`src/rtl/rs232_pkg.sv`:
```
// ---------------------------------------------------------------------------
// rs232_pkg
// Shared definitions for the RS232 transmit path.
//   txState_t     : transmit-feeder state encoding (3-bit)
//   defaultDepth  : default FIFO depth in bytes
//   defaultAw     : log2(defaultDepth)
//   bitTime       : clocks per serial bit, shared with the transmitter
// ---------------------------------------------------------------------------
package rs232_pkg;

  localparam int defaultDepth = 16;
  localparam int defaultAw    = 4;

  // 125 MHz system clock / 115200 baud, rounded.
  localparam int bitTime = 1085;

  // GAPWAIT is the post-ready idle-gap state.
  typedef enum logic [2:0] {
    IDLE    = 3'd0,
    SEND    = 3'd1,
    HOLD    = 3'd2,
    BUSY    = 3'd3,
    GAPWAIT = 3'd4
  } txState_t;

endpackage

```
`src/rtl/tx_fifo_mem.sv`:
```
// ---------------------------------------------------------------------------
// tx_fifo_mem
// DEPTH x 8 byte storage for the transmit FIFO. Synchronous write,
// combinational read.
// Ports:
//   clock   in   system clock
//   wrEn    in   write enable
//   wrIdx   in   write index
//   wrData  in   byte to store
//   rdIdx   in   read index
//   rdData  out  byte at rdIdx (combinational)
// ---------------------------------------------------------------------------
module tx_fifo_mem
  import rs232_pkg::*;
#(
  parameter int DEPTH = defaultDepth,
  parameter int AW    = defaultAw
) (
  input  logic          clock,
  input  logic          wrEn,
  input  logic [AW-1:0] wrIdx,
  input  logic [7:0]    wrData,
  input  logic [AW-1:0] rdIdx,
  output logic [7:0]    rdData
);

  logic [7:0] mem [DEPTH];

  always_ff @(posedge clock) begin
    if (wrEn) begin
      mem[wrIdx] <= wrData;
    end
  end

  assign rdData = mem[rdIdx];

endmodule

```
`src/rtl/rs232_tx_fifo.sv`:
```
// ---------------------------------------------------------------------------
// rs232_tx_fifo
// Transmit-side byte FIFO in front of the RS232 transmitter. The CPU pushes
// characters at bus speed; a small state machine hands them one at a time to
// the transmitter's single-character write strobe, waiting on its ready flag.
//
// Ports:
//   clock     in   system clock
//   reset     in   asynchronous active-low reset
//   push      in   CPU write strobe, one character per asserted cycle
//   pushData  in   character to enqueue
//   flush     in   synchronous clear of queue contents and overflow
//   full      out  count == DEPTH
//   empty     out  count == 0
//   count     out  queued characters, 0..DEPTH
//   overflow  out  sticky, set when a push is dropped
//   txReady   in   transmitter idle
//   writeTx   out  one-cycle registered strobe to the transmitter
//   txChar    out  registered character, valid while writeTx=1
//
// state   | meaning
// --------+-------------------------------------------------------------
// IDLE    | waiting for data and txReady; pops head on the decision edge
// SEND    | writeTx high for this cycle only
// HOLD    | one cycle ignoring txReady (it drops one cycle after load)
// BUSY    | waiting for txReady to return
// GAPWAIT | GAP extra idle clocks before the next character
// ---------------------------------------------------------------------------
module rs232_tx_fifo
  import rs232_pkg::*;
#(
  parameter int DEPTH = defaultDepth,
  parameter int AW    = defaultAw,
  parameter int GAP   = 0
) (
  input  logic        clock,
  input  logic        reset,
  input  logic        push,
  input  logic [7:0]  pushData,
  input  logic        flush,
  output logic        full,
  output logic        empty,
  output logic [AW:0] count,
  output logic        overflow,
  input  logic        txReady,
  output logic        writeTx,
  output logic [7:0]  txChar
);

  localparam int GW = (GAP > 1) ? $clog2(GAP) : 1;
  localparam logic [GW-1:0] gapLoad = (GAP > 0) ? GW'(GAP - 1) : '0;

  logic [AW:0]   wrPtr;
  logic [AW:0]   rdPtr;
  logic [AW:0]   countInt;
  logic          fullInt;
  logic          emptyInt;
  logic          overflowReg;
  logic          pushOk;
  logic          pop;
  logic [7:0]    rdData;

  txState_t      state;
  txState_t      stateNext;
  logic          writeTxReg;
  logic          writeTxNext;
  logic [7:0]    txCharReg;
  logic [7:0]    txCharNext;
  logic [GW-1:0] gapCnt;
  logic [GW-1:0] gapCntNext;

  // Extra pointer bit distinguishes full from empty; count is the modular
  // difference.
  assign countInt = wrPtr - rdPtr;
  assign fullInt  = (countInt == (AW+1)'(DEPTH));
  assign emptyInt = (countInt == '0);

  // Flush wins over a same-cycle push; full is the pre-edge value, so a
  // push into a full queue is dropped even if a pop happens this edge.
  assign pushOk = push && !fullInt && !flush;

  tx_fifo_mem #(
    .DEPTH (DEPTH),
    .AW    (AW)
  ) uMem (
    .clock  (clock),
    .wrEn   (pushOk),
    .wrIdx  (wrPtr[AW-1:0]),
    .wrData (pushData),
    .rdIdx  (rdPtr[AW-1:0]),
    .rdData (rdData)
  );

  always_ff @(posedge clock or negedge reset) begin
    if (!reset) begin
      wrPtr       <= '0;
      rdPtr       <= '0;
      overflowReg <= 1'b0;
    end else if (flush) begin
      wrPtr       <= '0;
      rdPtr       <= '0;
      overflowReg <= 1'b0;
    end else begin
      if (push && fullInt) begin
        overflowReg <= 1'b1;
      end
      if (pushOk) begin
        wrPtr <= wrPtr + 1'b1;
      end
      if (pop) begin
        rdPtr <= rdPtr + 1'b1;
      end
    end
  end

  always_ff @(posedge clock or negedge reset) begin
    if (!reset) begin
      state      <= IDLE;
      writeTxReg <= 1'b0;
      txCharReg  <= 8'h00;
      gapCnt     <= '0;
    end else begin
      state      <= stateNext;
      writeTxReg <= writeTxNext;
      txCharReg  <= txCharNext;
      gapCnt     <= gapCntNext;
    end
  end

  always_comb begin
    stateNext   = state;
    writeTxNext = 1'b0;
    txCharNext  = txCharReg;
    gapCntNext  = gapCnt;
    pop         = 1'b0;
    case (state)
      IDLE: begin
        if (!emptyInt && txReady) begin
          pop         = 1'b1;
          txCharNext  = rdData;
          writeTxNext = 1'b1;
          stateNext   = SEND;
        end
      end
      SEND: begin
        stateNext = HOLD;
      end
      HOLD: begin
        stateNext = BUSY;
      end
      BUSY: begin
        if (txReady) begin
          if (GAP > 0) begin
            stateNext  = GAPWAIT;
            gapCntNext = gapLoad;
          end else begin
            stateNext = IDLE;
          end
        end
      end
      GAPWAIT: begin
        if (gapCnt == '0) begin
          stateNext = IDLE;
        end else begin
          gapCntNext = gapCnt - 1'b1;
        end
      end
      default: begin
        stateNext = IDLE;
      end
    endcase
  end

  assign full     = fullInt;
  assign empty    = emptyInt;
  assign count    = countInt;
  assign overflow = overflowReg;
  assign writeTx  = writeTxReg;
  assign txChar   = txCharReg;

endmodule

```
`config.mk`:
```
export PLATFORM = ihp-sg13g2
export DESIGN_NAME = rs232_tx_fifo
export DESIGN_NICKNAME = d
export VERILOG_FILES = /design/src/rtl/rs232_pkg.sv /design/src/rtl/tx_fifo_mem.sv /design/src/rtl/rs232_tx_fifo.sv
export SDC_FILE = /design/constraint.sdc
export NUM_CORES = 1
export LEC_CHECK = 0
export BUFFER_PORTS_ARGS = -buffer_cell sg13g2_buf_2
export CORE_ASPECT_RATIO = 0.8
export CORE_MARGIN = 35
export CORE_UTILIZATION = 55
export DETAILED_ROUTE_END_ITERATION = 6
export PLACE_DENSITY = 0.75
export SYNTH_ARGS = -nofsm -noshare
export SYNTH_HDL_FRONTEND = slang
export SYNTH_SLANG_ARGS = --single-unit
```
`constraint.sdc`:
```
create_clock -name clock -period 2 [get_ports clock]
set_input_delay 0.4 -clock clock [delete_from_list [all_inputs] [get_ports clock]]
set_output_delay 0.4 -clock clock [all_outputs]
set_load 0.01 [all_outputs]
```
* Word level (Yosys, flattened, before mapping)
Memories as Yosys holds them, arrays and structs flattened. A register that Yosys moved wholly into a read port is not among the register bits.
Index checks and enable logic that the tools add are counted.
** Storage, ports and cells
- Register bits :: 16
- Memory bits (writable) :: 128
- Bits of input ports :: 13
- Output and inout port bits :: 17
- Logic and storage cells :: 49
- Memories :: 1
** Memory list
- uMem.mem :: depth 16, bits a word 8, read ports 1, clocked after memory_dff 1, write ports 1, RTL line tx_fifo_mem.sv:27 : logic [7:0] mem [DEPTH];
** Cells by class
- Add/subtract/negate cells :: 4
- Eq/ne operators :: 8
- Mux-type cells :: 15
- Reductions and logical operators :: 15
** Operators by type and width (count)
- 5-bit 2-to-1 mux :: 4
- 3-bit one-hot mux with 5 select lines :: 1
- 5-bit by 1-bit adder with 5-bit output, second input constant :: 2
- 3-bit 2-to-1 mux :: 3
- 1-bit 2-to-1 mux :: 7
- 3-bit by 2-bit == test with 1-bit output, second input constant :: 2
- 2-bit != test, second input constant :: 3
- 2-bit nonzero test :: 3
- 5-bit == test, second input constant :: 1
- 5-bit logical NOT :: 1
- 5-bit subtractor :: 1
- 1-bit logical AND :: 4
- 1-bit logical NOT :: 4
- 3-bit by 1-bit == test with 1-bit output, second input constant :: 1
- 3-bit == test, second input constant :: 1
- 3-bit logical NOT :: 1
- 3-bit AND reduction :: 1
- 2-bit AND reduction :: 1
- 1-bit subtractor, second input constant :: 1

* Logic depth before layout (Yosys ltp)
Gate-level depths: netlist of the first run.
- Depth after elaboration :: 8
- Gate-level depth with buffers :: 12
- Mapped depth without buffers :: 8

* Modules after synthesis
From an unflattened synthesis of the first run, not the netlist that was laid out.
** Unflattened totals
- Cell total of the unflattened synthesis :: 523
- Area, all modules :: 13235.4 um^2
** Modules (own cells, without submodules)
- tx_fifo_mem :: instances 1, cells each 386, area an instance 10905.8 um^2
- rs232_tx_fifo :: instances 1, cells each 137, area an instance 2329.7 um^2

* Worst setup path before layout of the first run
Ideal clock, no wire load.
- Path type :: register to register
- From :: reg rdPtr[2]
- To :: reg rdPtr[4]
- Arrival time :: 1.287 ns
- Setup slack :: 0.591 ns
- Cell stages (with the launch flop) :: 11
- Period minus slack after synthesis :: 1.409 ns
- Cells stage by stage :: dfrbpq_1 > buf_8 > nand2b_1 > a21o_1 > buf_8 > o21ai_1 > nand4_1 > a21o_1 > buf_4 > nor4_2 > mux2_1
** On the way
- Word-level cells in the longest chain between the ends :: 7
- Elaborated cells on any way between the ends :: 10
- Those cells by class :: add/sub: 2; mux: 4; reduce/logical: 4
** RTL lines
- from (decl) :: RTL line rs232_tx_fifo.sv:54 : logic [AW:0] rdPtr;
- from (signal assigned) :: RTL line rs232_tx_fifo.sv:111 : rdPtr <= rdPtr + 1'b1;
- 5-bit subtractor :: RTL line rs232_tx_fifo.sv:74 : assign countInt = wrPtr - rdPtr;
- 5-bit logical NOT :: RTL line rs232_tx_fifo.sv:76 : assign emptyInt = (countInt == '0);
- 1-bit logical NOT :: RTL line rs232_tx_fifo.sv:138 : if (!emptyInt && txReady) begin
- 1-bit logical AND :: RTL line rs232_tx_fifo.sv:138
- 1-bit 2-to-1 mux :: RTL line rs232_tx_fifo.sv:138
- 1-bit 2-to-1 mux :: RTL line rs232_tx_fifo.sv:136 : case (state)
- 2-bit nonzero test (no line)
Several ways; a longest one is shown, not always the timed one. The select of a mux whose other input is x is not followed.
A chain may end at the register's enable or synchronous reset.

* Worst setup path after layout of the first run
- From :: reg wrPtr[0]
- To :: out full
** On the way
- Word-level cells in the longest chain between the ends :: 2
** RTL lines
- from (decl) :: RTL line rs232_tx_fifo.sv:53 : logic [AW:0] wrPtr;
- from (signal assigned) :: RTL line rs232_tx_fifo.sv:108 : wrPtr <= wrPtr + 1'b1;
- 5-bit subtractor :: RTL line rs232_tx_fifo.sv:74
- 5-bit == test :: RTL line rs232_tx_fifo.sv:75 : assign fullInt = (countInt == (AW+1)'(DEPTH));
- to (decl) :: RTL line rs232_tx_fifo.sv:41 : output logic full,
Every way passes these cells.

==> run summary, run 1 <==
The run finished, with violations left. The checks that failed: fanout limit. For the maximum clock skew at final layout, the log shows 5.59 ps. In the layout the commonest cells are dfrbpq_1 (145), mux2_1 (138), tiehi (128). Routability-driven placement finished with a final weighted congestion of 0.500. The run gives 1 as the number of warnings printed during yosys synthesis.

Across the VDD grid, the largest voltage drop is 7.66 mV. Cell row count: 36. The critical path starts at wrPtr[0]. The total length of routed wires is 24,400 µm, and the first-pass detailed-route iteration total is 4. The number of buffers added on ports works out to 29. By startpoint and endpoint, the worst setup path is classified as register to primary output.

The area of the mapped netlist is 0.0133 mm², and the clock-pin slew on the worst setup and hold paths is 30 ps. For the worst flop-to-flop path, the logic depth is 9. In this run the top signal layer used is Metal4. OpenSTA, run right after detailed placement, puts the worst setup slack at 46.0 ps. The critical path contains buffers and inverters numbering 2 combined. For this run the aggregate overflow at the end of global routing stands at 0. The most critical setup path has its endpoint at full. The logs give 1600 ps for the critical path data required time and 0 for the antenna cell count. For this run, the share of the core covered by cells in the final layout is 67.7%. Wire segments on Metal4 add up to 519 µm in the final route. Pin slew with the least headroom to its limit: 697 ps.

For the finished layout, the period the worst path requires is 1900 ps. In this design, the largest share of critical-path delay is due to simple AND/OR/NAND/NOR gates. Counting buffers and inverters, the worst setup path is 7 cells deep. The setup check on the worst reg-to-reg path leaves a slack of 120 ps.

The worst setup path is captured at a primary output. The tools report the die footprint as 0.0509 mm². The endpoint identified for the worst register-to-register timing path is uMem.mem[14][5]. The count of nets left with antenna violations once routing finished came out at 0. The flip-flop and latch count after synthesis works out to 150.

The initial antenna violation count is 0. After detailed routing, the number of remaining DRC violations is 0. After technology mapping, the gate count stands at 520.

The run gives 30 as the top-level I/O count. From left edge to right edge, the die measures 244 µm. The hold path depth is 2, and the final net count is 748.

The count of filler cells inserted in the layout is 1,034. The effective utilization at floorplan was 56.3%. The final route contains 4,581 vias. The final setup slack of the worst path was 102 ps. The arrival time at the worst endpoint was 1500 ps; the per-instance average area after synthesis was 25.5 µm². The die is 209 µm tall.

In this run the standard cell core region covers 0.0236 mm². The library cell used most frequently in the layout, excluding fill and tap cells, is dfrbpq_1. The number of clock sinks was 150; the delay contributed by the slowest stage of the critical path was 220 ps. The worst register-to-register path begins at wrPtr[0]. In this run, the number of DRC markers left after iteration 0 of detailed routing was 273.

In this run the static leakage power is 589 nW. The critical path goes through nand2b_2 -> nor3_2 -> buf_2 -> or4_1 -> nand4_1 -> and2_2 -> buf_2. After detailed routing, the average wire length per cell comes to 32.9 µm. The critical path startpoint category was a register.

The synthesized design devotes to its leading area cell type 55.4% of total area. The logs give 0 for the final count of negative-setup-slack endpoints and 743 for the count of placed standard cells in the final layout, fillers left out. For the total Metal3 wirelength after detailed routing, the log shows 10,900 µm.

The class of the tightest hold or removal check is input port to register. The most frequent cell on the critical path was buf_2. Max-cap violations in this run came to 0.

The number of max-fanout violations in the final report is 1, and the count of distinct cell types in the synthesized netlist is 33. Largest net degree at the start of global routing: 17. No sink is reached through more buffers than the 3 on the longest clock path. After synthesis, the cell types taking the most area are dfrbpq_1 (55%), mux2_1 (19%), mux4_1 (11%). The tools report the number of pins with negative max-slew slack in the final report as 0. The tools report the number of buffers created by CTS as 49. For the via count of the first global-routing pass, the log shows 4,923. The share of final-layout standard cells stronger than drive strength 1 came out at 13.9%. TritonCTS built the clock tree. Metal2 wire length: 13,000 µm. The design draws 8.53 mW. The tools report the buffer type at the clock tree root as buf_8. The count of endpoints failing hold in the final timing report is 0. The placed instance count was 671. The slowest stage of the critical path belongs to the cell dfrbpq_2. The critical-path maximum fanout is 7, and the global-route wire length before repair is 36,900 µm. The biggest area contributor in the post-synthesis netlist is dfrbpq_1. The area growth from synthesis to layout is 20.2%. The clock tree synthesis step divided the H-tree into 5 levels. In this run the tightest slew margin relative to its limit is 72.2%. For the all-layer global routing usage, the log shows 6.40%.

The flow inserted 0 tap cells. The clock reaches the later pin of the worst-skew pair after 370 ps. The run gives 55.4% as the register area share after synthesis. Final hold analysis gives a worst-case slack of 203 ps. The vias per cell was 6.17; the power per unit of standard cell area was 535 mW/mm². Summed over all nets, the half-perimeter wirelength after detailed placement is 17,300 µm. The run gives 527 MHz as the maximum clock rate. After layout, the worst path uses 94.9% of the clock period.
==> sequential cells by signal (all words and copies together) (netlist names) <==
name and cells:
rdPtr 5, writeTx 1, txChar 8, uMem.mem 128, state 2, overflow 1, wrPtr 5
==> area by class of cell <==
type                       instances  area (µm²)  area share (%)
sequential                       150        7360            46.1
inverter                           9        54.4           0.341
timing repair buffer              95         769            4.82
clock inverter                    10        54.4           0.341
clock buffer                      49        1500            9.43
tie                              128         929            5.82
multi-input combinational        302        5280            33.1
==> worst register-to-register path, stage delays in order (launching register included) <==
cell and delay (ps):
dfrbpq_2 220, nand2b_2 160, nor3_2 130, buf_2 110
buf_1 90, nor3_2 60, nor4_2 260, nor2_1 160
nand2b_1 330, mux2_1 240
==> through the flow <==
step	instance area [µm²]	setup TNS, ps
after floorplan	14200	0
after global placement	14300	0
after detailed placement	14300	0
after CTS	15900	0
after global routing	16000	-2.23
final	16000	0
==> repair_timing <==
action	in CTS	in global routing
setup endpoints to repair	2	51
pin swaps	2	4
setup buffers	5	8
cloned	0	0
resized for setup	4	9
hold buffers	0	0
==> Yosys cell counts (all sizes together) <==
master	instances
dfrbpq	150
mux2	138
buf	58
mux4	40
nor2	23
nand2	13
a21oi	12
nand2b	11
o21ai	11
inv	9
nor2b	9
nor3	9
xnor2	9
or3	5
nor4	4
or4	4
nand3	3
nand4	3
a21o	2
nand3b	2
xor2	2
and2	1
and3	1
tiehi	1
==> report_power, final <==
group | switching [mW] | internal (mW)
registers | 0.104 | 4.42
clock network | 1.05 | 2.38
logic | 0.236 | 0.343
==> metal layers <==
metal / vias up / track usage (%)
Metal1: 2351 / -
Metal2: 2132 / 15.5
Metal3: 98 / 10.5
Metal4: 0 / 0.0249
Metal5: - / 0
==> cells by family (layout without fill, tap and decap cells) <==
logic type | count (synthesis) | in the layout | share of synthesized area [%]
multiplexers | 178 | 178 | 30.4
flip-flops | 150 | 150 | 55.4
AND/OR/NAND/NOR | 88 | 88 | 6.37
buffers and inverters | 67 | 163 | 4.84
AO/OA/AOI/OAI | 25 | 25 | 1.80
XOR/XNOR | 11 | 11 | 1.20
other | 1 | 128 | 0.0547
==> worst min path at each step <==
stage          startpoint       end  slack (ps)
3_3_place_gp     state[0]  state[0]         270
6_report            flush  wrPtr[4]         200
4_1_cts             flush  wrPtr[4]         180
5_1_grt           txReady  state[0]         180
2_1_floorplan    state[0]  state[0]         260
3_5_place_dp     overflow  overflow         280
No activity file was read; power rests on OpenSTA's default activity.
==> run 2: changes to the inputs <==
--- a/config.mk
+++ b/config.mk
@@ -5,6 +5,7 @@
 export SDC_FILE = /design/constraint.sdc
 export NUM_CORES = 1
 export LEC_CHECK = 0
+export ABC_AREA = 1
 export BUFFER_PORTS_ARGS = -buffer_cell sg13g2_buf_2
 export CORE_ASPECT_RATIO = 0.8
 export CORE_MARGIN = 35
==> run 2 against run 1 <==
  * The flow still finishes with violations (fanout limit)
  * Critical path depth grew 2
  * Sequential cell count is the same
  * First-iteration DRC count grew 120%
  * Via count grew 49%
  * Wire length grew 26%
  * Area after synthesis grew 5.9%
  * Combinational power grew 31%
  * Cell count grew 53%
  * Die area grew 4.0%
  * Worst setup slack gained 35 ps
  * Clock skew grew 5.3 ps
==> run summary, run 2 <==
The count of distinct cell types in the synthesized netlist was 30 (-9.1%). The number of pins with negative max-slew slack in the final report came out at 0 (unchanged). The share of final-layout standard cells stronger than drive strength 1 works out to 9.84% (-4.0 points).

The run gives 0 (-5) as the buffer count from post-CTS setup fixing. The tools report the effective utilization at floorplan as 56.2% (about the same). The Metal4 wire length is 1540 µm (+200%), and the vias per cell is 6.01 (-2.5%). Multi-input combinational cell area: 0.00548 mm² (+3.7%). For the all-layer global routing usage, the log shows 7.67% (+1.3 points). The via count of the first global-routing pass was 6,811 (+38%); the relative contribution of sequential cells to total power was 52.7% (-0.3 points). The width of the chip is 249 µm (+2.1%), and the total negative setup slack is 0 ps (unchanged). The final critical-path required period works out to 1860 ps (-35.4 ps).

The part of the total power dissipated in combinational logic came out at 8.5% (+1.7 points). The biggest area contributor in the post-synthesis netlist is dfrbpq_1. The area share of the largest cell type after synthesis is 52.3% (-3.1 points), and the post-synthesis to final-layout area growth is 18.1%. Per-instance average area after synthesis: 15.7 µm² (-38%).

The tools report the number of warnings printed during yosys synthesis as 1 (unchanged). The run gives 52.3% (-3.1 points) as the register area share after synthesis. The total number of vias was 6,841 (+49%); the number of DRC violations after detailed routing was 0 (unchanged). Power per unit of standard cell area: 536 mW/mm² (+0.21%).

The final setup slack of the worst path is 137 ps (+35.4 ps). The slowest stage of the critical path is the dfrbpq_1 cell. The buffer type at the clock tree root was buf_8.

The most common cell after layout, fill and taps aside was nand2_1. The run gives 37 (+2.8%) as the cell row count. The net switching component of the power came out at 1.67 mW (+20%).

The flip-flop count of the largest register, all copies and words added was 128 (unchanged); the number of max-fanout violations in the final report was 1 (unchanged). The logs give 17 (unchanged) for the largest net degree at the start of global routing and 0 (unchanged) for the antenna cell count. After synthesis, the cell types taking the most area are dfrbpq_1 (52%), nand2_1 (13%), nand3_1 (8.2%). The logs give 1,256 (+21%) for the count of filler cells inserted in the layout and 0 (unchanged) for the final count of negative-setup-slack endpoints.

The maximum buffer depth of the clock tree came out at 3 (unchanged). For the global-route wire length before repair, the log shows 47,100 µm (+28%). Class of the tightest hold or removal check: input port to register.

The logs give 893 (+72%) for the synthesized instance count and 7.22 mW (+1.1%) for the design internal power. The number of clock sinks came out at 150 (unchanged). The initial detailed-routing violation count was 604 (+120%).

For the area of the core, the log shows 0.0250 mm² (+5.9%). The Metal2 wire length was 15,100 µm (+16%); the max-cap check violation count was 0 (unchanged). The final reports fail on fanout limit. For the critical path data required time, the log shows 1600 ps (about the same). The area of the mapped netlist was 0.0140 mm² (+5.9%); the clock-pin slew on the worst setup and hold paths was 20 ps (about the same). The delay contributed by the slowest stage of the critical path was 220 ps (about the same); the smallest hold slack was 207 ps (+4.04 ps). Traced cell by cell, the critical path runs through inv_2 -> nand2_2 -> nor2b_1 -> nor2b_1 -> nand3_1 -> nor2_2 -> nand2_1 -> inv_1 -> buf_2.

The die footprint was 0.0530 mm² (+4.0%). Endpoint class of the critical path: a primary output. The run gives 9.03 mV (+18%) as the worst ir drop on vdd.

The run gives 38.8% (-1.4 points) as the portion of total power attributed to the clock network. Critical setup path kind: register to primary output. Register containing the most flip-flops in the final layout: uMem.mem. The most frequent cell on the critical path was nor2b_1. The run gives 30,800 µm (+26%) as the total length of routed wires. The count of endpoints failing hold in the final timing report is 0 (unchanged).

The tools report the number of tapcells as 0 (unchanged). The initial antenna violation count was 0 (unchanged). Maximum clock skew at final layout: 10.9 ps (+5.31 ps). The top cell types in the final layout, fill and taps aside, are nand2_1 (252), dfrbpq_1 (150), tiehi (128).

In the post-synthesis netlist, the cell with the most instances is nand2_1. The run gives 66.4% (-1.2 points) as the post-route core utilization. The number of buffers added on ports came out at 29 (unchanged). The tools report the clock insertion delay at the later pin of the skew report as 370 ps (about the same).

STA classifies the critical path startpoint as a register. The die height is 213 µm (+1.9%). The run gives 87.8% (+16 points) as the worst slew slack as a fraction of its limit. The total Metal3 wirelength after detailed routing is 14,200 µm (+29%). TritonCTS built the clock tree.

The residual overflow from global routing came out at 0 (unchanged). The top-level I/O count was 30 (unchanged); the number of gates resized after cts was 0 (-4). The period utilization was 93.1% (-1.8 points); the sum of internal, switching and leakage power was 8.89 mW (+4.2%).

Signal routing reaches up to Metal5. The arrival time at the worst endpoint is 1460 ps (-40 ps). The first-pass detailed-route iteration total came out at 5 (+1). The number of hold buffers added after CTS is 0 (unchanged), and the combined flip-flop and latch cell area is 0.00735 mm² (-0.12%). The tools report the pre-CTS setup slack as 184 ps (+138 ps). The run gives 537 MHz (+1.9%) as the maximum clock rate.

The final RePlAce weighted congestion came out at 0.499 (-0.24%). The flip-flop and latch count after synthesis is 150 (unchanged). For the register-to-register setup slack, the log shows 160 ps (+40 ps).

Number of buffers created by CTS: 49 (unchanged). The static leakage power is 615 nW (+4.5%). Count of nets left with antenna violations after detail routing: 0 (unchanged). The critical-path maximum fanout is 4 (-3), and the share of total power consumed by net switching is 18.8% (+2.5 points). The run finished, with violations left. For this run, the leading register cell type out of synthesis is dfrbpq_1.

The final net count was 1,143 (+53%); the mean routed wirelength per cell was 27.1 µm (-18%). The tools report the number of H-tree levels as 5 (unchanged). Setup repair after global routing left no endpoint under its margin. For the half-perimeter wire length after placement, the log shows 23,400 µm (+36%). Ranked by instance count, the synthesized netlist is headed by nand2_1 (252), dfrbpq_1 (150), nand3_1 (127), o21ai_1 (101), nor2_1 (38). The pin slew with the least headroom to its limit was 306 ps (-391 ps).
[run 2: cell families after synthesis]
| family | synth area share [%] |
|---|---|
| AO/OA/AOI/OAI | 10.5 |
| AND/OR/NAND/NOR | 27.8 |
| XOR/XNOR | 0.723 |
| buffers and inverters | 8.63 |
| flip-flops | 52.3 |
| other | 0.0517 |
[run 2: power by group through the flow]
stage                     clock network [mW]  registers, mW  logic [mW]
after floorplan                            0           4.68       0.514
after global placement                     0           4.71       0.722
after detailed placement                   0           4.71       0.742
after CTS                               3.46           4.68       0.752
after global routing                    3.60           4.71       0.848
final                                   3.45           4.68       0.757
[run 2: metrics by stage]
stage | std cells | cell area [µm²]
after global placement | 1079 | 15000
after CTS | 1138 | 16600
final | 1138 | 16600
after floorplan | 1020 | 15000
after global routing | 1138 | 16600
after detailed placement | 1079 | 15000
[run 2: final timing paths]
check / from / to / cells after the start
max: wrPtr[1] / empty / 9
min: flush / overflow / 2
max reg2reg: rdPtr[0] / uMem.mem[13][4] / 14
min reg2reg: overflow / overflow / 2
max in group asynchronous: reset / wrPtr[1] / 2
min in group asynchronous: reset / rdPtr[3] / 1
[run 2: final cells by class]
class                      count  area share (%)
multi-input combinational    634            33.0
timing repair buffer         136            6.63
clock buffer                  49            9.06
clock inverter                10           0.328
inverter                      31            1.08
tie                          128            5.60
sequential                   150            44.3
[run 2: critical path: cells and delay by family, from the launching register on]
family / cells / cell delay (ps)
buffers and inverters: 3 / 210
flip-flops: 1 / 220
AND/OR/NAND/NOR: 6 / 670
[run 2: routing by layer]
layer / vias to the layer above / track usage (%)
Metal5: - / 0
Metal4: 4 / 0.122
Metal3: 255 / 12.9
Metal2: 3124 / 18.2
Metal1: 3458 / -
==> run 3: changes to the inputs <==
--- a/config.mk
+++ b/config.mk
@@ -12,6 +12,7 @@
 export CORE_UTILIZATION = 55
 export DETAILED_ROUTE_END_ITERATION = 6
 export PLACE_DENSITY = 0.75
+export SETUP_SLACK_MARGIN = 0.15
 export SYNTH_ARGS = -nofsm -noshare
 export SYNTH_HDL_FRONTEND = slang
 export SYNTH_SLANG_ARGS = --single-unit
==> constraint.sdc (replaced) <==
create_clock -name clock -period 2.15 [get_ports clock]
set_input_delay 0.43 -clock clock [delete_from_list [all_inputs] [get_ports clock]]
set_output_delay 0.43 -clock clock [all_outputs]
set_load 0.01 [all_outputs]
==> run 3 against run 2 <==
  * The flow still finishes with violations (fanout limit)
  * Sequential cell count is the same
  * Hold slack gained 24 ps
  * Clock skew shrank 3.3 ps
  * Non-clock buffer count shrank 1
  * Wire length shrank 2.0%
  * Cell count is essentially flat
  * Core utilization shrank 0.15 points
  * Die area is the same
  * Total power shrank 7.1%
  * Clock-buffer cell count is the same
  * Worst setup slack gained 140 ps
  * Sequential power shrank 7.1%
  * Critical endpoint is now uMem.mem[12][3]
  * Largest power group unchanged
==> run summary, run 3 (synthesis results as in run 2) <==
The run finished, with violations left. The checks that failed: fanout limit. The number of hold buffers added after CTS is 0 (unchanged). The run gives 0 (unchanged) as the number of DRC violations after detailed routing. The total negative setup slack was 0 ps (unchanged); the max-cap check violation count was 0 (unchanged). Period utilization: 86.9%. The logs give 84.8% (-3.0 points) for the worst slew slack as a fraction of its limit and 17 (unchanged) for the largest net degree at the start of global routing.

The logs give 30 (unchanged) for the top-level I/O count and 0.0166 mm² (-0.22%) for the final design area excluding fillers. The library cell used most frequently in the layout, excluding fill and tap cells, is nand2_1. The run gives 49 (unchanged) as the number of buffers created by CTS. The placed instance count came out at 1,073 (-0.56%). The number of buffers and inverters on the critical path was 2 (-1); the count of endpoints failing hold in the final timing report was 0 (unchanged).

In the layout the commonest cells are nand2_1 (251), dfrbpq_1 (150), tiehi (128). The tightest min-delay check is of the input port to register type. The share of final-layout standard cells stronger than drive strength 1 was 9.50% (-0.34 points); the initial antenna violation count was 0 (unchanged).

For the count of filler cells inserted in the layout, the log shows 1,261 (+0.40%). The residual overflow from global routing came out at 0 (unchanged). Setup repair after global routing left no endpoint under its margin. The run gives 0 (unchanged) as the antenna cell count.

Total number of vias: 6,683 (-2.3%). The number of tapcells was 0 (unchanged); the width of the chip was 249 µm (unchanged). TritonCTS built the clock tree. STA classifies the critical path endpoint as a register. Delay contributed by the slowest stage of the critical path: 270 ps (+50 ps).

The tools report the static leakage power as 617 nW (+0.32%). The number of buffers added on ports came out at 29 (unchanged). The effective utilization at floorplan came out at 56.2% (unchanged). The clock-pin slew on the worst setup and hold paths works out to 30 ps (about the same). The tools report the initial detailed-routing violation count as 412 (-32%).

The number of H-tree levels came out at 5 (unchanged). The mean routed wirelength per cell is 26.6 µm (-1.9%), and the all-layer global routing usage is 7.51% (-0.16 points). For the final count of negative-setup-slack endpoints, the log shows 0 (unchanged).

Final critical-path required period: 1870 ps. Critical path startpoint category: a register. Count of nets left with antenna violations after detail routing: 0 (unchanged). The power per unit of standard cell area was 499 mW/mm² (-6.9%).

The via count of the first global-routing pass is 6,584 (-3.3%). The arrival time at the worst endpoint came out at 2110 ps (+650 ps). On the critical path the largest part of the delay comes from simple AND/OR/NAND/NOR gates.

The multi-input combinational cell area was 0.00549 mm² (+0.13%); the sum of internal, switching and leakage power was 8.26 mW (-7.1%). The die footprint is 0.0530 mm² (unchanged). The vias per cell is 5.88 (-2.2%). Among the stages of the critical path, the cell type that occurs most often is nand2_2.

The maximum buffer depth of the clock tree is 3 (unchanged). The critical-path maximum fanout was 8 (+4). The die height was 213 µm (unchanged); the post-synthesis to final-layout area growth was 17.9%.

The run gives 22,900 µm (-2.0%) as the half-perimeter wire length after placement. The largest individual stage delay along the critical path comes from the cell nor2b_2. The post-route core utilization is 66.3% (-0.15 points), and the combined flip-flop and latch cell area is 0.00735 mm² (unchanged).

The run gives 14.9 mV (+65%) as the worst ir drop on vdd. The flip-flop count of the largest register, all copies and words added works out to 128 (unchanged). Clock tree synthesis selected as its root buffer the cell buf_8. The placed cell area is 0.0149 mm² (-0.63%), and the final RePlAce weighted congestion is 0.480 (-3.7%). The final net count was 1,142 (-0.087%); the number of pins with negative max-slew slack in the final report was 0 (unchanged). The run gives 150 (unchanged) as the number of clock sinks. Global-route wire length before repair: 45,700 µm (-3.0%).

For the critical path data required time, the log shows 2400 ps (+800 ps). uMem.mem holds more flip-flops than any other register. The tools report the total length of routed wires as 30,200 µm (-2.0%).

The cell row count came out at 37 (unchanged). For the clock insertion delay at the later pin of the skew report, the log shows 370 ps (about the same). For the count of placed standard cells in the final layout, fillers left out, the log shows 1,137 (-0.088%). The number of max-fanout violations in the final report came out at 1 (unchanged). Traced cell by cell, the critical path runs through inv_2 -> nand2_2 -> a21oi_2 -> nand2_2 -> nand2_2 -> xnor2_1 -> nor2_2 -> nand2_2 -> nand3_1 -> nor2b_2 -> buf_1 -> nand3_1 -> nand2_1. The run gives 5 (unchanged) as the first-pass detailed-route iteration total. The pin slew with the least headroom to its limit is 382 ps (+75.4 ps). The critical setup path kind is register to register. For the maximum clock skew at final layout, the log shows 7.60 ps (-3.30 ps). The maximum clock rate was 535 MHz; the area of the core was 0.0250 mm² (unchanged).
-- run 3: changes by cell type in the layout (fill, tap and decap cells not counted), sizes merged --
cell  change
buf       -1
-- run 3: worst paths after layout --
path                           from              end  slack, ps  cells after the start
max                        wrPtr[0]  uMem.mem[12][3]        280                     13
min                           flush         overflow        230                      2
max reg2reg                wrPtr[0]  uMem.mem[12][3]        280                     13
min reg2reg                overflow         overflow        280                      2
max in group asynchronous     reset        txChar[5]       1390                      3
min in group asynchronous     reset         state[0]        240                      1
-- run 3: area by class of cell --
cell class	instances	share of cell area (%)
inverter	31	1.08
tie	128	5.61
clock inverter	10	0.329
timing repair buffer	135	6.38
clock buffer	49	9.08
multi-input combinational	634	33.1
sequential	150	44.4
-- run 3: power breakdown --
part | switching (mW) | internal (mW)
sequential | 0.116 | 4.23
combinational | 0.425 | 0.267
clock | 1.00 | 2.22
total | 1.54 | 6.72
-- run 3: per-layer routing --
layer	global-route usage, %	part of all wire (%)	wire (µm)	up-vias
Metal1	-	-	-	3454
Metal2	17.5	49	14800	2995
Metal3	12.8	46	13900	230
Metal4	0.195	4.9	1490	4
Metal5	0	0.12	35	-
-- run 3: through the flow --
stage | hold slack [ps] | worst slack [ps]
finish | 231 | 282
global route | 206 | 137
CTS | 213 | 204
detailed placement | 277 | 337
global placement | 271 | 400
floorplan | 263 | 757
-- run 3: worst reg2reg max path: cells and delay by family (launching register included) --
kind,cells,stage delay (ps)
and+or+nand+nor,9,1000
buffers and inverters,2,300
DFF,1,220
xor gates and xnor gates,1,120
AOI/OAI and AO/OA,1,90
-- run 3: repair_timing --
action / in CTS / in global routing
setup buffers: 0 / 5
endpoints found under the hold margin: 0 / 0
gates resized for setup: 0 / 3
setup endpoints to repair: 0 / 5
